This run uses the IHP SG13G2 PDK with a modified .lib file. The gates' delay, capacitance and power values were changed, so the results differ from those of the original IHP SG13G2. The other PDK files (.lef, .gds, wire RC) are unchanged.

### config.mk
export PLATFORM = ihp-sg13g2
export DESIGN_NAME = alu_issue_flat
export DESIGN_NICKNAME = d
export VERILOG_FILES = /design/src/rtl/alu_issue_if.sv /design/src/rtl/alu_issue.sv /design/src/flat_wrapper.sv
export SDC_FILE = /design/constraint.sdc
export NUM_CORES = 1
export LEC_CHECK = 0
export ABC_AREA = 1
export ABC_CLOCK_PERIOD_IN_PS = 3400
export BUFFER_PORTS_ARGS = -buffer_cell sg13g2_buf_2
export CORE_ASPECT_RATIO = 1.4
export CORE_MARGIN = 17
export CORE_UTILIZATION = 55
export DETAILED_ROUTE_END_ITERATION = 8
export LIB_FILES = /design/modified/sg13g2_stdcell_typ_1p20V_25C.lib
export PLACE_DENSITY = 0.74
export SETUP_SLACK_MARGIN = 0.2
export SYNTH_ARGS = -nofsm -noshare
export SYNTH_HDL_FRONTEND = slang
export SYNTH_SLANG_ARGS = --single-unit
export TNS_END_PERCENT = 5
### constraint.sdc
create_clock -name clk -period 3.4 [get_ports clk]
set_input_delay 0.17 -clock clk [delete_from_list [all_inputs] [get_ports clk]]
set_output_delay 0.17 -clock clk [all_outputs]
set_load 0.1 [all_outputs]
### src/rtl/alu_issue_if.sv
// Instruction, ALU and writeback signal bundle for the alu_issue pipeline.
// slave: the issue unit itself; master: the surrounding core / ALU / consumer.
interface alu_issue_if;
   logic        in_valid;
   logic        in_ready;
   logic [3:0]  in_opcode;
   logic [3:0]  in_rs1;
   logic [3:0]  in_rs2;
   logic [3:0]  in_rd;
   logic        in_use_imm;
   logic [31:0] in_imm;

   logic [31:0] alu_a;
   logic [31:0] alu_b;
   logic [3:0]  alu_op;
   logic [31:0] alu_z;

   logic        wb_valid;
   logic        wb_ready;
   logic [3:0]  wb_rd;
   logic [31:0] wb_data;

   modport slave (
      input  in_valid, in_opcode, in_rs1, in_rs2, in_rd, in_use_imm, in_imm,
      output in_ready,
      output alu_a, alu_b, alu_op,
      input  alu_z,
      output wb_valid, wb_rd, wb_data,
      input  wb_ready
   );

   modport master (
      output in_valid, in_opcode, in_rs1, in_rs2, in_rd, in_use_imm, in_imm,
      input  in_ready,
      input  alu_a, alu_b, alu_op,
      output alu_z,
      input  wb_valid, wb_rd, wb_data,
      output wb_ready
   );
endinterface

### src/rtl/alu_issue.sv
// Two-stage (EX/WB) issue unit feeding an external combinational ALU, with
// operand forwarding from EX and WB and a scalar register file (r0 reads 0).
module alu_issue #(
   parameter int unsigned NREG = 16
) (
   input  logic       clk,
   input  logic       rst,
   alu_issue_if.slave bus
);

   typedef enum logic [3:0] {
      OP_ADD  = 4'd0,
      OP_SUB  = 4'd1,
      OP_SLT  = 4'd2,
      OP_SLTU = 4'd3,
      OP_AND  = 4'd4,
      OP_OR   = 4'd5,
      OP_XOR  = 4'd6,
      OP_SLL  = 4'd7,
      OP_SRL  = 4'd8,
      OP_SRA  = 4'd9,
      OP_MUL  = 4'd10
   } op_e;

   logic [31:0] rf_q [NREG];

   logic        ex_valid_q, ex_valid_d;
   logic [3:0]  ex_rd_q,    ex_rd_d;
   logic [31:0] alu_a_q,    alu_a_d;
   logic [31:0] alu_b_q,    alu_b_d;
   logic [3:0]  alu_op_q,   alu_op_d;

   logic        wb_valid_q, wb_valid_d;
   logic [3:0]  wb_rd_q,    wb_rd_d;
   logic [31:0] wb_data_q,  wb_data_d;

   logic        ex_adv;
   logic        in_ready;
   logic        accept;
   logic        wb_fire;
   logic        is_shift;
   logic [31:0] src1;
   logic [31:0] src2;
   logic [31:0] opnd2;

   // Youngest producer wins: EX result (live on alu_z) beats WB beats the file.
   function automatic logic [31:0] resolve(
      input logic [3:0]  idx,
      input logic        exv,
      input logic [3:0]  exrd,
      input logic [31:0] exz,
      input logic        wbv,
      input logic [3:0]  wbrd,
      input logic [31:0] wbd,
      input logic [31:0] rfv
   );
      if (idx == '0)
         return '0;
      else if (exv && (exrd == idx))
         return exz;
      else if (wbv && (wbrd == idx))
         return wbd;
      else
         return rfv;
   endfunction

   always_comb begin
      ex_adv   = ex_valid_q & (~wb_valid_q | bus.wb_ready);
      in_ready = ~ex_valid_q | ex_adv;
      accept   = bus.in_valid & in_ready;
      wb_fire  = wb_valid_q & bus.wb_ready;
      is_shift = (bus.in_opcode == OP_SLL) || (bus.in_opcode == OP_SRL) ||
                 (bus.in_opcode == OP_SRA);

      src1  = resolve(bus.in_rs1, ex_valid_q, ex_rd_q, bus.alu_z,
                      wb_valid_q, wb_rd_q, wb_data_q, rf_q[bus.in_rs1]);
      src2  = resolve(bus.in_rs2, ex_valid_q, ex_rd_q, bus.alu_z,
                      wb_valid_q, wb_rd_q, wb_data_q, rf_q[bus.in_rs2]);
      opnd2 = bus.in_use_imm ? bus.in_imm : src2;
   end

   always_comb begin
      ex_valid_d = ex_valid_q;
      ex_rd_d    = ex_rd_q;
      alu_a_d    = alu_a_q;
      alu_b_d    = alu_b_q;
      alu_op_d   = alu_op_q;
      wb_valid_d = wb_valid_q;
      wb_rd_d    = wb_rd_q;
      wb_data_d  = wb_data_q;

      // Shifts present the shift amount on a and the shifted value on b.
      if (accept) begin
         ex_valid_d = 1'b1;
         ex_rd_d    = bus.in_rd;
         alu_op_d   = bus.in_opcode;
         alu_a_d    = is_shift ? opnd2 : src1;
         alu_b_d    = is_shift ? src1  : opnd2;
      end else if (ex_adv) begin
         ex_valid_d = 1'b0;
      end

      if (ex_adv) begin
         wb_valid_d = 1'b1;
         wb_rd_d    = ex_rd_q;
         wb_data_d  = bus.alu_z;
      end else if (wb_fire) begin
         wb_valid_d = 1'b0;
      end
   end

   always_ff @(posedge clk) begin
      if (rst) begin
         ex_valid_q <= 1'b0;
         ex_rd_q    <= '0;
         alu_a_q    <= '0;
         alu_b_q    <= '0;
         alu_op_q   <= '0;
         wb_valid_q <= 1'b0;
         wb_rd_q    <= '0;
         wb_data_q  <= '0;
      end else begin
         ex_valid_q <= ex_valid_d;
         ex_rd_q    <= ex_rd_d;
         alu_a_q    <= alu_a_d;
         alu_b_q    <= alu_b_d;
         alu_op_q   <= alu_op_d;
         wb_valid_q <= wb_valid_d;
         wb_rd_q    <= wb_rd_d;
         wb_data_q  <= wb_data_d;
      end
   end

   always_ff @(posedge clk) begin
      if (rst) begin
         for (int unsigned i = 0; i < NREG; i++)
            rf_q[i] <= '0;
      end else if (wb_fire && (wb_rd_q != '0)) begin
         rf_q[wb_rd_q] <= wb_data_q;
      end
   end

   assign bus.in_ready = in_ready;
   assign bus.alu_a    = alu_a_q;
   assign bus.alu_b    = alu_b_q;
   assign bus.alu_op   = alu_op_q;
   assign bus.wb_valid = wb_valid_q;
   assign bus.wb_rd    = wb_rd_q;
   assign bus.wb_data  = wb_data_q;

endmodule
### src/flat_wrapper.sv
// flat-port wrapper written by rule: the top's interface ports become plain ports
module alu_issue_flat 
#(
   parameter int unsigned NREG = 16
)
  (clk, rst, bus_in_valid, bus_in_opcode, bus_in_rs1, bus_in_rs2, bus_in_rd, bus_in_use_imm, bus_in_imm, bus_in_ready, bus_alu_a, bus_alu_b, bus_alu_op, bus_alu_z, bus_wb_valid, bus_wb_rd, bus_wb_data, bus_wb_ready);
  alu_issue_if bus_i ();
  input  logic clk;
  input  logic rst;
  input wire logic [$bits(bus_i.in_valid)-1:0] bus_in_valid;
  input wire logic [$bits(bus_i.in_opcode)-1:0] bus_in_opcode;
  input wire logic [$bits(bus_i.in_rs1)-1:0] bus_in_rs1;
  input wire logic [$bits(bus_i.in_rs2)-1:0] bus_in_rs2;
  input wire logic [$bits(bus_i.in_rd)-1:0] bus_in_rd;
  input wire logic [$bits(bus_i.in_use_imm)-1:0] bus_in_use_imm;
  input wire logic [$bits(bus_i.in_imm)-1:0] bus_in_imm;
  output wire logic [$bits(bus_i.in_ready)-1:0] bus_in_ready;
  output wire logic [$bits(bus_i.alu_a)-1:0] bus_alu_a;
  output wire logic [$bits(bus_i.alu_b)-1:0] bus_alu_b;
  output wire logic [$bits(bus_i.alu_op)-1:0] bus_alu_op;
  input wire logic [$bits(bus_i.alu_z)-1:0] bus_alu_z;
  output wire logic [$bits(bus_i.wb_valid)-1:0] bus_wb_valid;
  output wire logic [$bits(bus_i.wb_rd)-1:0] bus_wb_rd;
  output wire logic [$bits(bus_i.wb_data)-1:0] bus_wb_data;
  input wire logic [$bits(bus_i.wb_ready)-1:0] bus_wb_ready;
  assign bus_i.in_valid = bus_in_valid;
  assign bus_i.in_opcode = bus_in_opcode;
  assign bus_i.in_rs1 = bus_in_rs1;
  assign bus_i.in_rs2 = bus_in_rs2;
  assign bus_i.in_rd = bus_in_rd;
  assign bus_i.in_use_imm = bus_in_use_imm;
  assign bus_i.in_imm = bus_in_imm;
  assign bus_in_ready = bus_i.in_ready;
  assign bus_alu_a = bus_i.alu_a;
  assign bus_alu_b = bus_i.alu_b;
  assign bus_alu_op = bus_i.alu_op;
  assign bus_i.alu_z = bus_alu_z;
  assign bus_wb_valid = bus_i.wb_valid;
  assign bus_wb_rd = bus_i.wb_rd;
  assign bus_wb_data = bus_i.wb_data;
  assign bus_i.wb_ready = bus_wb_ready;
  alu_issue #(.NREG(NREG)) u_core (.clk(clk), .rst(rst), .bus(bus_i));
endmodule
### ihp-sg13g2_excerpts/config.mk
# Excerpt of ihp-sg13g2/config.mk
# A value set with ?= is a default, which the design's own settings replace.
export DONT_USE_CELLS += \
sg13g2_lgcp_1 \
sg13g2_sighold \
sg13g2_slgcp_1 \
sg13g2_dfrbp_2
export IO_PLACER_V ?= Metal2
export IO_PLACER_H ?= Metal3
export MIN_ROUTING_LAYER    ?= Metal2
export MAX_ROUTING_LAYER    ?= Metal5
### ihp-sg13g2_excerpts/tech.lef
# Excerpt of ihp-sg13g2/lef/sg13g2_tech.lef
LAYER Metal2
  TYPE ROUTING ;
  DIRECTION VERTICAL ;
  PITCH 0.48 ;
  WIDTH 0.20 ;
END Metal2
LAYER Metal3
  TYPE ROUTING ;
  DIRECTION HORIZONTAL ;
  PITCH 0.42 ;
  WIDTH 0.20 ;
END Metal3
LAYER Metal4
  TYPE ROUTING ;
  DIRECTION VERTICAL ;
  PITCH 0.48 ;
  WIDTH 0.20 ;
END Metal4
LAYER Metal5
  TYPE ROUTING ;
  DIRECTION HORIZONTAL ;
  PITCH 0.42 ;
  WIDTH 0.20 ;
END Metal5
# Excerpt of ihp-sg13g2/lef/sg13g2_stdcell.lef
SITE CoreSite
  CLASS CORE ;
  SIZE 0.48 BY 3.78 ;
END CoreSite
### ihp-sg13g2_excerpts/setRC.tcl
# Excerpt of ihp-sg13g2/setRC.tcl
# Resistance in kohm and capacitance in pF, per um of wire. Final timing uses extracted values instead.
set_layer_rc -layer Metal2 -resistance 2.53519E-03 -capacitance 1.69121E-04
set_layer_rc -layer Metal3 -resistance 1.54329E-03 -capacitance 1.82832E-04
set_layer_rc -layer Metal4 -resistance 6.31424E-04 -capacitance 1.66454E-04
set_layer_rc -layer Metal5 -resistance 6.84051E-04 -capacitance 8.57431E-05
set_wire_rc -signal -resistance 2.07259E-03 -capacitance 1.73072E-04
set_wire_rc -clock -resistance 2.48603E-03 -capacitance 1.44812E-04
### ihp-sg13g2_excerpts/modified/cells.lib
/* modified .lib: these are not the original PDK's values */
/* An excerpt, not the whole library; the values are the modified ones that the flow read. It holds,
   for a selection of cell families, the type with the most instances after synthesis of the first
   run. It also covers part of the worst setup path after synthesis of the first run. Delay tables
   are given for some arcs of that path, cut to the rows and columns near its slews and loads. Where
   several tables fit an arc's edges, the slowest sets its delay; tables that set no delay on this
   path are left out. The other tables are samples, cut to their first index points. Other cells,
   attributes and tables are omitted. */
/* /design/modified/sg13g2_stdcell_typ_1p20V_25C.lib (modified) */
library (sg13g2_stdcell_typ_1p20V_25C) {
  delay_model : table_lookup;
  capacitive_load_unit (1,pf);
  leakage_power_unit : "1pW";
  time_unit : "1ns";
  voltage_unit : "1V";
  input_threshold_pct_fall : 50;
  input_threshold_pct_rise : 50;
  nom_voltage : 1.2;
  output_threshold_pct_fall : 50;
  output_threshold_pct_rise : 50;
  slew_lower_threshold_pct_fall : 20;
  slew_lower_threshold_pct_rise : 20;
  slew_upper_threshold_pct_fall : 80;
  slew_upper_threshold_pct_rise : 80;
  power_lut_template (POWER_7x7ds1) {
    variable_1 : input_transition_time;
    variable_2 : total_output_net_capacitance;
  }
  lu_table_template (TIMING_DELAY_7x7ds1) {
    variable_1 : input_net_transition;
    variable_2 : total_output_net_capacitance;
  }
  power_lut_template (passive_POWER_7x1ds1) {
    variable_1 : input_transition_time;
  }
  cell (sg13g2_a21oi_1) {
    area : 9.072;
    cell_leakage_power : 58.3833;
    pin (Y) {
      direction : "output";
      function : "!((A1*A2)+B1)";
      max_capacitance : 0.3;
      timing () {
        related_pin : "B1";
        timing_sense : negative_unate;
        timing_type : combinational;
        when : "(A1 * !A2)";
        cell_rise (TIMING_DELAY_7x7ds1) {
          index_1 ("0.0186, 0.0966");
          index_2 ("0.001, 0.0234");
          values ( \
            "0.0654927, 0.263265", \
            "0.105782, 0.315416" \
          );
        }
      }
    }
    pin (A1) {
      direction : "input";
      capacitance : 0.00262211;
    }
    pin (A2) {
      direction : "input";
      capacitance : 0.00265306;
    }
    pin (B1) {
      direction : "input";
      capacitance : 0.00250411;
    }
  }
  cell (sg13g2_and3_2) {
    area : 12.7008;
    cell_leakage_power : 130.05;
    pin (X) {
      direction : "output";
      function : "(A*B*C)";
      max_capacitance : 0.6;
      timing () {
        related_pin : "A";
        timing_sense : positive_unate;
        timing_type : combinational;
        cell_rise (TIMING_DELAY_7x7ds1) {
          index_1 ("0.0186, 0.0966");
          index_2 ("0.001, 0.0468, 0.078");
          values ( \
            "0.138953, 0.248792, 0.305551", \
            "0.181891, 0.292557, 0.348904" \
          );
        }
      }
    }
    pin (A) {
      direction : "input";
      capacitance : 0.00178812;
    }
    pin (B) {
      direction : "input";
      capacitance : 0.00176677;
    }
    pin (C) {
      direction : "input";
      capacitance : 0.00176949;
    }
  }
  cell (sg13g2_buf_4) {
    area : 14.5152;
    cell_leakage_power : 219.28;
    pin (X) {
      direction : "output";
      function : "A";
      max_capacitance : 1.2;
      timing () {
        related_pin : "A";
        timing_sense : positive_unate;
        timing_type : combinational;
        cell_rise (TIMING_DELAY_7x7ds1) {
          index_1 ("0.0186, 0.0966, 0.174, 0.3294, 0.6408, 1.263");
          index_2 ("0.001, 0.0936");
          values ( \
            "0.094956, 0.196272", \
            "0.150833, 0.253734", \
            "0.190372, 0.296588", \
            "0.249261, 0.362667", \
            "0.335533, 0.460447", \
            "0.460413, 0.606657" \
          );
        }
      }
    }
    pin (A) {
      direction : "input";
      capacitance : 0.00285066;
    }
  }
  cell (sg13g2_dfrbpq_1) {
    area : 48.9888;
    cell_leakage_power : 306.31;
    pin (Q) {
      direction : "output";
      function : "IQ";
      max_capacitance : 0.3;
      timing () {
        related_pin : "CLK";
        timing_sense : non_unate;
        timing_type : rising_edge;
        cell_rise (TIMING_DELAY_7x7ds1) {
          index_1 ("0.0186, 0.0966");
          index_2 ("0.0648, 0.108");
          values ( \
            "0.488276, 0.661612", \
            "0.543237, 0.716687" \
          );
        }
      }
    }
    pin (CLK) {
      direction : "input";
      capacitance : 0.00188338;
      internal_power () {
        rise_power (passive_POWER_7x1ds1) {
          index_1 ("0.0186, 0.0966, 0.174");
          values ( \
            "0.0104945, 0.0101275, 0.0101526" \
          );
        }
      }
    }
    pin (D) {
      direction : "input";
      capacitance : 0.000965342;
    }
    pin (RESET_B) {
      direction : "input";
      capacitance : 0.00345893;
    }
    ff (IQ,IQN) {
      clear : "RESET_B'";
      clocked_on : "CLK";
      next_state : "D";
    }
  }
  cell (sg13g2_inv_1) {
    area : 5.4432;
    cell_leakage_power : 42.8422;
    pin (Y) {
      direction : "output";
      function : "!(A)";
      max_capacitance : 0.3;
      timing () {
        related_pin : "A";
        timing_sense : negative_unate;
        timing_type : combinational;
        cell_fall (TIMING_DELAY_7x7ds1) {
          index_1 ("0.0186, 0.0966");
          index_2 ("0.001, 0.0234");
          values ( \
            "0.0210768, 0.0764771", \
            "0.0420653, 0.124921" \
          );
        }
      }
    }
    pin (A) {
      direction : "input";
      capacitance : 0.00286745;
    }
  }
  cell (sg13g2_nand2_1) {
    area : 7.2576;
    cell_leakage_power : 37.373;
    pin (Y) {
      direction : "output";
      function : "!(A*B)";
      max_capacitance : 0.3;
      timing () {
        related_pin : "A";
        timing_sense : negative_unate;
        timing_type : combinational;
        cell_rise (TIMING_DELAY_7x7ds1) {
          index_1 ("0.174, 0.3294");
          index_2 ("0.001, 0.0234");
          values ( \
            "0.0525539, 0.158409", \
            "0.0653149, 0.209214" \
          );
        }
      }
      internal_power () {
        related_pin : "B";
        rise_power (POWER_7x7ds1) {
          index_1 ("0.0186, 0.0966, 0.174");
          index_2 ("0.001, 0.0234");
          values ( \
            "0.00262787, 0.00282663", \
            "0.00242235, 0.00264324", \
            "0.00257908, 0.00256016" \
          );
        }
      }
    }
    pin (A) {
      direction : "input";
      capacitance : 0.00204901;
    }
    pin (B) {
      direction : "input";
      capacitance : 0.00211447;
    }
  }
  cell (sg13g2_nor2_1) {
    area : 7.2576;
    cell_leakage_power : 39.8033;
    pin (Y) {
      direction : "output";
      function : "!(A+B)";
      max_capacitance : 0.3;
    }
    pin (A) {
      direction : "input";
      capacitance : 0.00231092;
    }
    pin (B) {
      direction : "input";
      capacitance : 0.00221849;
    }
  }
  cell (sg13g2_nor2_2) {
    area : 10.8864;
    pin (Y) {
      direction : "output";
      function : "!(A+B)";
      max_capacitance : 0.3;
      timing () {
        related_pin : "B";
        timing_sense : negative_unate;
        timing_type : combinational;
        cell_rise (TIMING_DELAY_7x7ds1) {
          index_1 ("0.0186, 0.0966, 0.174");
          index_2 ("0.001, 0.0234, 0.039");
          values ( \
            "0.0378943, 0.121167, 0.176869", \
            "0.0629336, 0.162555, 0.219508", \
            "0.0758181, 0.197168, 0.259159" \
          );
        }
      }
    }
    pin (A) {
      direction : "input";
      capacitance : 0.00441052;
    }
    pin (B) {
      direction : "input";
      capacitance : 0.00425928;
    }
  }
  cell (sg13g2_o21ai_1) {
    area : 9.072;
    cell_leakage_power : 94.98;
    pin (Y) {
      direction : "output";
      function : "!((A1+A2)*B1)";
      max_capacitance : 0.3;
      timing () {
        related_pin : "A2";
        timing_sense : negative_unate;
        timing_type : combinational;
        cell_fall (TIMING_DELAY_7x7ds1) {
          index_1 ("0.0186, 0.0966");
          index_2 ("0.001, 0.0234, 0.039");
          values ( \
            "0.0346037, 0.117632, 0.174117", \
            "0.0550577, 0.148492, 0.205706" \
          );
        }
      }
      internal_power () {
        related_pin : "B1";
        rise_power (POWER_7x7ds1) {
          index_1 ("0.0186, 0.0966");
          index_2 ("0.001, 0.0234, 0.039");
          values ( \
            "0.0019678, 0.00256453, 0.00255567", \
            "0.00178959, 0.00229028, 0.00233556" \
          );
        }
      }
    }
    pin (A1) {
      direction : "input";
      capacitance : 0.00219151;
    }
    pin (A2) {
      direction : "input";
      capacitance : 0.00217139;
    }
    pin (B1) {
      direction : "input";
      capacitance : 0.00208626;
    }
  }
  cell (sg13g2_tiehi) {
    area : 7.2576;
    cell_leakage_power : 31.9364;
    pin (L_HI) {
      direction : "output";
      function : "1";
    }
  }
  cell (sg13g2_xor2_1) {
    area : 14.5152;
    cell_leakage_power : 136.765;
    pin (X) {
      direction : "output";
      function : "(A^B)";
      max_capacitance : 0.3;
      timing () {
        related_pin : "A";
        timing_sense : non_unate;
        timing_type : combinational;
        cell_rise (TIMING_DELAY_7x7ds1) {
          index_1 ("0.0186, 0.0966, 0.174");
          index_2 ("0.001, 0.0234, 0.039");
          values ( \
            "0.062837, 0.204014, 0.300705", \
            "0.0934534, 0.239431, 0.336437", \
            "0.11219, 0.269244, 0.367062" \
          );
        }
      }
    }
    pin (A) {
      direction : "input";
      capacitance : 0.00528565;
    }
    pin (B) {
      direction : "input";
      capacitance : 0.00472476;
    }
  }
}
(results with the modified .lib)
; ---- The excerpt's cells in the synthesized netlist of the first run
[synth_cells_by_type]
columns = cell_type, n, area_um2
row1 = nand2_1, 1893, 13738.6
row2 = o21ai_1, 1080, 9797.8
row3 = dfrbpq_1, 590, 28903.4
row4 = inv_1, 518, 2819.6
row5 = nor2_1, 166, 1204.8
row6 = buf_4, 121, 1756.3
row7 = a21oi_1, 50, 453.6
row8 = nor2_2, 12, 130.6
row9 = xor2_1, 5, 72.6
row10 = and3_2, 1, 12.7
row11 = tiehi, 1, 7.3
row12 = types not in the excerpt (17), 1058, 11904.3
row13 = total, 5495, 70801.5

; ---- Slew, load and delay along the worst setup path after synthesis of the first run
; Ideal clock, no wire load.
[synth_path_start]
kind = register -> register
launch_clk_at_ns = 0.0000
[synth_arcs]
columns = cell_type, pins, edges, input_transition_ns, fanout, load_cap_pF, cell_delay_ns, t_out_ns
row1 = dfrbpq_1, CLK->Q, rise->rise, 0.0000, 2, 0.1030, 0.6283, 0.6283
row2 = buf_4, A->X, rise->rise, 0.6120, 5, 0.0112, 0.3412, 0.9695
row3 = inv_1, A->Y, rise->fall, 0.0743, 1, 0.0042, 0.0466, 1.0161
row4 = nor2_2, B->Y, fall->rise, 0.0317, 3, 0.0092, 0.0738, 1.0899
row5 = nand2_2, A->Y, rise->fall, 0.0706, 3, 0.1044, 0.2711, 1.3610
row6 = nand2_1, A->Y, fall->rise, 0.3013, 2, 0.0088, 0.1104, 1.4714
row7 = buf_4, A->X, rise->rise, 0.0924, 7, 0.0138, 0.1621, 1.6335
row8 = buf_4, A->X, rise->rise, 0.0459, 10, 0.0217, 0.1373, 1.7708
row9 = buf_4, A->X, rise->rise, 0.0533, 10, 0.0257, 0.1470, 1.9178
row10 = o21ai_1, A2->Y, rise->fall, 0.0587, 1, 0.0024, 0.0508, 1.9686
row11 = a21oi_1, B1->Y, fall->rise, 0.0412, 1, 0.0010, 0.0768, 2.0454
[synth_capture]
arrival_time_ns = 2.0454
required_ns = 3.2142
slack_ns = 1.1688

(results with the modified .lib)
==> flow_metrics.py, run 1 <==
metrics = {
    "outcome": {
        "status": "finished, violations left",
        "violations": "max-fanout violations",
    },
    "flow_run": {
        "maxCapViolCount": 0,
    },
    "detailed_routing": {
        "routed_wl_mm": 202,
        "drt-initial-drc-count": 4269,
        "metal2_length_mm": 92.9,
        "viasPerCell": 6.24,
        "route.metal3.wl_mm": 79.6,
        "routedWlPerCell_um": 30.7,
        "route.metal4.wl_mm": 28.7,
        "vias": 40900,
        "drc_errors": 0,
        "drt_pre_antenna_iters": 5,
        "ant_nets": 0,
    },
    "synth": {
        "synth_top_area_cell": "dfrbpq_1",
        "syn_area_per_cell_um2": 12.9,
        "synthCells": 5495,
        "syn_area_um2": 70800,
        "yosysSeqAreaShare_pct": 40.8,
        "synth_top_area_share_pct": 40.8,
        "yosys_warnings": 1,
        "synth.distinct_cells": 28,
        "synth.area.top_cells": "dfrbpq_1 41%, nand2_1 19%, o21ai_1 14%, nand3_1 4.4%, inv_1 4.0%",
        "synth_ff_type": "dfrbpq_1",
        "ys_ff_latch": 590,
    },
    "timing": {
        "min_period_ns": 2.85,
        "clock.fmax_mhz": 350,
        "fin_worst_skew_ns": 0.0109,
        "hold_viol_final": 0,
        "fin_hold_ws_ns": 0.0557,
        "rsz0062_at_grt": "false",
        "finalSetupTns_ns": 0,
        "maxSlewHeadroom_pct": 75.2,
        "finalCritPeriodShare_pct": 83.9,
        "slew_viol_final": 0,
        "setup_viol": 0,
        "worst_pin_slew_ns": 0.621,
        "drv_fanout": 1,
    },
    "setup_path": {
        "crit_arrival_ns": 3.12,
        "cp.required_ns": 3.67,
        "crit_type": "register to register",
        "cp_max_fo": 8,
        "startpoint_type": "register",
        "end_kind": "register",
        "worst_setup_path_startpoint": "u_core.bus.wb_rd[3]$_SDFFE_PP0P_",
        "timing.rr.start": "u_core.bus.wb_rd[3]$_SDFFE_PP0P_",
    },
    "final_layout": {
        "design_area_um2": 79500,
        "final_common_cell": "nand2_1",
        "fin_cells": 6561,
        "final_cell_mix": "1,893 x nand2_1, 1,080 x o21ai_1, 590 x dfrbpq_1, 590 x tiehi, 589 x buf_1",
        "syn_to_final_growth_pct": 12.3,
        "register_area_um2": 28900,
        "drive_gt1_share_pct": 9.14,
        "n_fill_cell": 6992,
        "finalNetCount": 6641,
        "diodes": 0,
        "multi_input_area_um2": 31800,
    },
    "power_and_ir_drop": {
        "seqPwrFrac_pct": 52.5,
        "switching_share_pct": 18.1,
        "p_clk_share_pct": 37.1,
        "ir_drop_v": 0.0132,
        "p_switching_w": 0.00312,
        "power.share.combinational_pct": 10.4,
        "internal_power_w": 0.0141,
        "power_density_nw_per_um2": 217,
        "cellLeakagePower_nw": 1890,
    },
    "placed_design": {
        "dp_cells": 6427,
        "dp_hpwl_mm": 160,
        "place_congestion": 0.599,
        "place.port_buffers": 190,
        "placed_area_um2": 74500,
    },
    "cts": {
        "clk_pin_slew_ns": 0.03,
        "clk_latency_ns": 0.45,
        "clockRootBuffer": "buf_16",
        "cts_setup_buffers": 0,
        "tritoncts": "done",
        "cts_num_sinks": 590,
        "cts_max_level": 4,
        "cts_buffers": 91,
        "cts_buffer_depth": 3,
    },
    "worst_hold_path": {
        "hold_path_startpoint": "bus_alu_z[18]",
        "hold_path.class": "input port to register",
    },
    "grt": {
        "grt_pass1_vias": 36900,
        "grt_first_pass_wirelength_mm": 291,
        "grt_max_degree": 17,
        "grt_usage_pct": 16.6,
        "antenna_found_initial": 1,
        "gr-total-overflow": 0,
    },
    "floorplan": {
        "die_height_um": 459,
        "coreArea_um2": 127000,
        "n_tap_cell": 0,
        "fp.dieW_um": 337,
        "start_util_pct": 55.7,
        "ios": 191,
        "rows": 111,
        "dieArea_um2": 155000,
    },
}
==> registers in the layout, summed over array words and instances, names as in the netlist <==
register             flops
u_core.ex_rd_q           4
u_core.bus.alu_op        4
u_core.rf_q            480
u_core.bus.wb_valid      1
u_core.ex_valid_q        1
u_core.bus.wb_rd         4
u_core.bus.wb_data      32
u_core.bus.alu_a        32
u_core.bus.alu_b        32
==> stage by stage <==
step	total power, W	worst slack (ns)	util (%)
floorplan	0.0104	1.17	-
global placement	0.0109	0.658	58.6
detailed placement	0.0109	0.680	58.6
CTS	0.0172	0.694	62.6
global route	0.0176	0.450	62.6
finish	0.0173	0.546	62.6
==> critical path, stage by stage, from the launching register on <==
cell      delay, ns
dfrbpq_1       0.32
buf_1          0.29
inv_1          0.23
nor2_1         0.21
nand3_1        0.52
nand2_1        0.10
inv_1          0.27
buf_1          0.29
buf_1          0.30
nand2_1        0.07
o21ai_1        0.05
==> routing by layer <==
layer / vias to the layer above / part of all wire (%) / track usage (%)
Metal1: 19200 / - / -
Metal2: 18700 / 46 / 41.6
Metal4: 75 / 14 / 3.22
Metal3: 2975 / 39 / 23.6
Metal5: - / 0.23 / 0
==> area by class of cell <==
type / count / area share, %
Multi-Input combinational cell: 3864 / 40.0
Tie cell: 590 / 5.38
Clock buffer: 98 / 5.55
Inverter: 581 / 4.21
Timing Repair Buffer: 838 / 8.54
Sequential cell: 590 / 36.3
==> power by group through the flow <==
stage                     clock (W)  sequential (W)  combinational [W]
after floorplan                   0         0.00942            0.00101
after global placement            0         0.00916            0.00170
after detailed placement          0         0.00916            0.00171
after CTS                   0.00638         0.00907            0.00175
after global routing        0.00663         0.00907            0.00193
final                       0.00641         0.00907            0.00179
==> cells by family (layout without fill, tap and decap cells) <==
group | count (synthesis) | after routing | share of synthesized area [%]
and+or+nand+nor | 2724 | 2724 | 30.2
xor gates and xnor gates | 7 | 7 | 0.144
buffers and inverters | 1040 | 1517 | 14.3
AOI/OAI and AO/OA | 1133 | 1133 | 14.5
other | 1 | 590 | 0.0103
DFF | 590 | 590 | 40.8
==> final timing paths <==
| check | end | slack, ns | cells past startpoint |
|---|---|---|---|
| setup / recovery | u_core.rf_q[11][24]$_SDFFCE_PN0P_ | 0.55 | 10 |
| hold / removal | u_core.bus.wb_data[18]$_SDFFE_PP0P_ | 0.06 | 3 |
| setup reg to reg | u_core.rf_q[11][24]$_SDFFCE_PN0P_ | 0.55 | 10 |
| hold reg to reg | u_core.rf_q[9][5]$_SDFFCE_PN0P_ | 0.37 | 2 |
==> cells in the mapped netlist (2+ instances only) <==
library cell	number
nand2_1	1893
buf_8	110
nand2_2	212
inv_8	4
nand2b_1	88
buf_4	121
o21ai_1	1080
nand3_1	347
buf_2	121
inv_2	52
inv_1	518
a21o_1	3
inv_4	7
nor2_1	166
a21oi_1	50
dfrbpq_1	590
nor2_2	12
buf_16	14
xor2_1	5
buf_1	93
xnor2_1	2
==> repair_timing <==
item                      4_1_cts  5_1_grt
hold endpoints to repair       36        0
resized for setup               0        0
hold buffers                   36        0
No activity file was read; power rests on OpenSTA's default activity.
==> run 2, diff against run 1 <==
- ABC_CLOCK_PERIOD_IN_PS: 3400 -> 2800
- clock period: 3.4 -> 2.8 ns (I/O delays scaled with it)
(results with the modified .lib)
==> flow_metrics.py, run 2 (synthesis results as in run 1) <==
metrics = {
    "power_and_ir_drop": {
        "switching_share_pct": 18.1,
        "power_density_nw_per_um2": 262,
        "ir_drop_v": 0.0270,
        "seqPwrFrac_pct": 52.5,
        "power.share.combinational_pct": 10.5,
        "p_clk_share_pct": 37.1,
        "internal_power_w": 0.0172,
        "p_switching_w": 0.00380,
        "cellLeakagePower_nw": 1870,
    },
    "timing": {
        "hold_viol_final": 0,
        "worst_pin_slew_ns": 0.721,
        "rsz0062_at_grt": "false",
        "min_period_ns": 2.48,
        "clock.fmax_mhz": 403,
        "finalSetupTns_ns": 0,
        "setup_ws_ns": 0.319,
        "fin_worst_skew_ns": 0.0132,
        "finalCritPeriodShare_pct": 88.6,
        "drv_fanout": 1,
        "slew_viol_final": 0,
        "setup_viol": 0,
        "maxSlewHeadroom_pct": 71.3,
    },
    "setup_path": {
        "end_kind": "register",
        "crit_type": "input port to register",
        "cp_max_fo": 8,
        "cp.required_ns": 3.07,
        "startpoint_type": "input port",
        "crit_arrival_ns": 2.75,
    },
    "cts": {
        "cts_buffers": 91,
        "cts_buffer_depth": 3,
        "clk_latency_ns": 0.46,
        "clockRootBuffer": "buf_16",
        "cts_num_sinks": 590,
        "tritoncts": "done",
        "cts_max_level": 4,
        "clk_pin_slew_ns": 0.03,
    },
    "final_layout": {
        "drive_gt1_share_pct": 9.47,
        "fin_cells": 6639,
        "n_fill_cell": 6954,
        "diodes": 0,
        "multi_input_area_um2": 31800,
        "final_common_cell": "nand2_1",
        "final_cell_mix": "1,893 x nand2_1, 1,080 x o21ai_1, 633 x buf_1",
        "register_area_um2": 28900,
        "syn_to_final_growth_pct": 13.3,
        "largest_reg_flops": 480,
        "top_register": "u_core.rf_q",
        "finalNetCount": 6719,
    },
    "flow_run": {
        "maxCapViolCount": 0,
    },
    "floorplan": {
        "ios": 191,
        "n_tap_cell": 0,
        "dieArea_um2": 155000,
        "fp.dieW_um": 337,
        "start_util_pct": 55.7,
        "rows": 111,
        "coreArea_um2": 127000,
        "die_height_um": 459,
    },
    "detailed_routing": {
        "viasPerCell": 6.27,
        "ant_nets": 0,
        "routedWlPerCell_um": 30.8,
        "route.metal3.wl_mm": 80.8,
        "vias": 41600,
        "drt_pre_antenna_iters": 5,
        "drc_errors": 0,
        "drt-initial-drc-count": 4080,
        "routed_wl_mm": 204,
        "route.metal4.wl_mm": 30.2,
        "metal2_length_mm": 92.9,
        "top_layer_used": "Metal5",
    },
    "placed_design": {
        "dp_hpwl_mm": 162,
        "place_congestion": 0.640,
        "dp_slack_ns": 0.0840,
        "dp_cells": 6499,
        "place.port_buffers": 190,
    },
    "grt": {
        "grt_usage_pct": 16.8,
        "grt_max_degree": 17,
        "grt_first_pass_wirelength_mm": 294,
        "antenna_found_initial": 0,
        "grt_pass1_vias": 37200,
        "gr-total-overflow": 0,
    },
    "outcome": {
        "violations": "max-fanout violations",
        "status": "finished, violations left",
    },
    "worst_hold_path": {
        "hold_path.class": "input port to register",
    },
}
[run 2: cell types whose count changed in the layout (fill, tap and decap cells not counted)]
cell,delta
buf_1,+44
buf_2,+29
dlygate4sd3_1,+5
[run 2: area by class of cell]
cell class | count | share of cell area (%)
multi-input cells | 3864 | 39.6
tie cells | 590 | 5.34
flip-flops and latches | 590 | 36.0
clock buffers | 98 | 5.50
repair buffers | 916 | 9.30
inverters | 581 | 4.17
[run 2: what timing repair did]
item / in CTS / in global routing
hold buffers: 41 / 0
resized for setup: 0 / 0
hold endpoints to repair: 41 / 0
setup endpoints to repair: 0 / 2
setup buffers: 0 / 1
[run 2: power groups by stage]
stage                     Clock (W)  Sequential [W]  Combinational [W]
after global routing        0.00805          0.0110            0.00237
after detailed placement          0          0.0111            0.00210
after CTS                   0.00774          0.0110            0.00215
final                       0.00778          0.0110            0.00220
after floorplan                   0          0.0114            0.00123
after global placement            0          0.0111            0.00208
[run 2: critical path, stage by stage]
cell           delay, ns
dlygate4sd3_1       0.49
buf_2               0.12
inv_1               0.10
and3_2              0.29
and2_1              0.22
nand3_1             0.51
nand2_1             0.16
inv_2               0.16
buf_2               0.24
buf_1               0.21
nand2_1             0.05
o21ai_1             0.05
[run 2: worst paths after layout]
| path | from | endpoint | slack (ns) | cells after the start |
|---|---|---|---|---|
| min reg2reg | u_core.rf_q[14][14]$_SDFFCE_PN0P_ | u_core.rf_q[14][14]$_SDFFCE_PN0P_ | 0.37 | 2 |
| max reg2reg | u_core.bus.wb_valid$_SDFFE_PP0P_ | u_core.rf_q[13][22]$_SDFFCE_PN0P_ | 0.35 | 9 |
| max | rst | u_core.rf_q[13][22]$_SDFFCE_PN0P_ | 0.32 | 12 |
| min | bus_in_imm[4] | u_core.bus.alu_b[4]$_SDFFE_PP0P_ | 0.08 | 7 |
[run 2: metal layers]
| metal | up-vias | track usage, % |
|---|---|---|
| Metal5 | - | 0.0244 |
| Metal1 | 19400 | - |
| Metal4 | 99 | 3.17 |
| Metal2 | 19100 | 42.2 |
| Metal3 | 3061 | 23.9 |
[run 2: stage by stage]
step	hold WS, ns	utilization, %	total power, W	instance area [µm²]
3_5_place_dp	0.358	59.1	0.0132	75100
3_3_place_gp	0.355	59.1	0.0132	75100
6_report	0.0754	63.1	0.0210	80200
2_1_floorplan	0.286	-	0.0127	75100
5_1_grt	0.0138	63.1	0.0214	80200
4_1_cts	0.000284	63.1	0.0209	80200
==> run 3, diff against run 2 <==
- CORE_UTILIZATION: 55 -> 62
- PLACE_DENSITY: 0.74 -> 0.83
(results with the modified .lib)
==> flow_metrics.py, run 3 (synthesis results as in run 1) <==
metrics = {
    "outcome": {
        "status": "finished, violations left",
        "violations": "max-fanout violations",
    },
    "detailed_routing": {
        "drt_pre_antenna_iters": 7,
        "route.metal4.wl_mm": 34.1,
        "drt-initial-drc-count": 4417,
        "drc_errors": 0,
        "routedWlPerCell_um": 29.7,
        "top_layer_used": "Metal5",
        "metal2_length_mm": 88.1,
        "viasPerCell": 6.29,
        "route.metal3.wl_mm": 74.4,
        "routed_wl_mm": 197,
        "ant_nets": 0,
        "vias": 41700,
    },
    "setup_path": {
        "timing.rr.start": "u_core.bus.wb_rd[3]$_SDFFE_PP0P_",
        "reg2reg_to": "u_core.bus.alu_a[9]$_SDFFE_PP0P_",
        "cp.required_ns": 3.07,
        "crit_path_end": "u_core.bus.alu_a[9]$_SDFFE_PP0P_",
        "reg2regPathDepth": 17,
        "startpoint_type": "register",
        "crit_arrival_ns": 2.69,
        "worst_setup_path_startpoint": "u_core.bus.wb_rd[3]$_SDFFE_PP0P_",
        "crit_type": "register to register",
        "r2r_slack_ns": 0.38,
        "cp_max_fo": 8,
        "end_kind": "register",
    },
    "cts": {
        "cts_buffer_depth": 3,
        "cts_resized": 0,
        "clk_pin_slew_ns": 0.03,
        "tritoncts": "done",
        "clk_latency_ns": 0.43,
        "clockRootBuffer": "buf_16",
        "cts_buffers": 91,
        "cts_num_sinks": 590,
        "cts_max_level": 4,
    },
    "timing": {
        "worst_pin_slew_ns": 0.591,
        "fin_worst_skew_ns": 0.0110,
        "finalCritPeriodShare_pct": 86.4,
        "maxSlewHeadroom_pct": 76.4,
        "drv_fanout": 1,
        "finalSetupTns_ns": 0,
        "setup_viol": 0,
        "clock.fmax_mhz": 413,
        "hold_viol_final": 0,
        "rsz0062_at_grt": "false",
        "fin_hold_ws_ns": 0.0903,
        "min_period_ns": 2.42,
        "slew_viol_final": 0,
    },
    "power_and_ir_drop": {
        "internal_power_w": 0.0172,
        "switching_share_pct": 18.0,
        "power.share.combinational_pct": 10.4,
        "p_clk_share_pct": 37.0,
        "cellLeakagePower_nw": 1420,
        "p_switching_w": 0.00376,
        "ir_drop_v": 0.0164,
        "seqPwrFrac_pct": 52.5,
        "power_density_nw_per_um2": 262,
    },
    "final_layout": {
        "top_register": "u_core.rf_q",
        "syn_to_final_growth_pct": 13.1,
        "diodes": 0,
        "finalNetCount": 6708,
        "utilization_pct": 70.8,
        "final_cell_mix": "1,893 x nand2_1, 1,080 x o21ai_1, 615 x buf_1",
        "n_fill_cell": 5679,
        "largest_reg_flops": 480,
        "multi_input_area_um2": 31800,
        "register_area_um2": 28900,
        "final_common_cell": "nand2_1",
        "drive_gt1_share_pct": 9.63,
    },
    "floorplan": {
        "die_height_um": 434,
        "coreArea_um2": 113000,
        "n_tap_cell": 0,
        "fp.dieW_um": 320,
        "start_util_pct": 62.6,
        "ios": 191,
        "dieArea_um2": 139000,
        "rows": 105,
    },
    "grt": {
        "grt_usage_pct": 18.1,
        "grt_max_degree": 17,
        "grt_pass1_vias": 37100,
        "gr-total-overflow": 0,
        "antenna_found_initial": 0,
        "grt_first_pass_wirelength_mm": 287,
    },
    "placed_design": {
        "dp_hpwl_mm": 156,
        "place.port_buffers": 190,
        "place_congestion": 0.619,
    },
    "flow_run": {
        "maxCapViolCount": 0,
    },
    "worst_hold_path": {
        "hold_path.class": "input port to register",
        "hold-path-cell-count": 7,
    },
}
-- run 3: changes by cell type in the layout (fill, tap and decap cells not counted), sizes merged --
cell,before,now
buf,973,964
dlygate4sd3,41,39
-- run 3: worst max-delay path: stages, from the launching register on --
cell,delay [ns]
dfrbpq_1,0.34
buf_1,0.27
xor2_1,0.18
nor2_1,0.08
nand2_2,0.11
buf_2,0.29
buf_2,0.23
nand3_1,0.08
o21ai_1,0.16
nand2_1,0.14
nand2_2,0.06
nand2_2,0.05
nand2_2,0.04
inv_1,0.03
nand2_1,0.06
nand2_1,0.07
nand2_2,0.03
inv_1,0.03
-- run 3: worst min path at each step --
stage | from | to | slack (ns)
4_1_cts | bus_in_imm[1] | u_core.bus.alu_a[1]$_SDFFE_PP0P_ | 0.02
3_5_place_dp | u_core.rf_q[15][2]$_SDFFCE_PN0P_ | u_core.rf_q[15][2]$_SDFFCE_PN0P_ | 0.36
5_1_grt | bus_in_imm[4] | u_core.bus.alu_a[4]$_SDFFE_PP0P_ | 0.02
6_report | bus_in_imm[4] | u_core.bus.alu_a[4]$_SDFFE_PP0P_ | 0.09
3_3_place_gp | u_core.rf_q[10][13]$_SDFFCE_PN0P_ | u_core.rf_q[10][13]$_SDFFCE_PN0P_ | 0.35
2_1_floorplan | bus_in_opcode[3] | u_core.bus.alu_op[3]$_SDFFE_PP0P_ | 0.29
-- run 3: routing by layer --
metal / vias up / GRT usage, %
Metal1: 19400 / -
Metal2: 18800 / 46.2
Metal3: 3459 / 24.1
Metal4: 87 / 4.73
Metal5: - / 0
-- run 3: final cells by class --
type,count,area share [%]
flip-flops and latches,590,36.1
inverters,581,4.18
tie cells,590,5.35
clock buffers,98,5.51
multi-input cells,3864,39.7
repair buffers,905,9.21
-- run 3: power by group through the flow --
stage | Clock, W | Sequential (W) | Combinational (W)
global route | 0.00802 | 0.0110 | 0.00234
detailed placement | 0 | 0.0111 | 0.00207
floorplan | 0 | 0.0114 | 0.00123
finish | 0.00776 | 0.0110 | 0.00219
CTS | 0.00772 | 0.0110 | 0.00212
global placement | 0 | 0.0111 | 0.00204
-- run 3: through the flow --
stage / worst slack, ns / cell area, µm² / cells / power (W)
floorplan: 0.569 / 75100 / 6084 / 0.0127
global placement: 0.280 / 75100 / 6490 / 0.0132
detailed placement: 0.238 / 75100 / 6491 / 0.0132
CTS: 0.478 / 80100 / 6628 / 0.0208
global route: 0.294 / 80100 / 6628 / 0.0214
finish: 0.380 / 80100 / 6628 / 0.0210
-- run 3: timing repair --
item,4_1_cts,5_1_grt
hold endpoints to repair,39,0
endpoints found under the setup margin,0,0
hold buffers,39,0
setup buffers,0,0
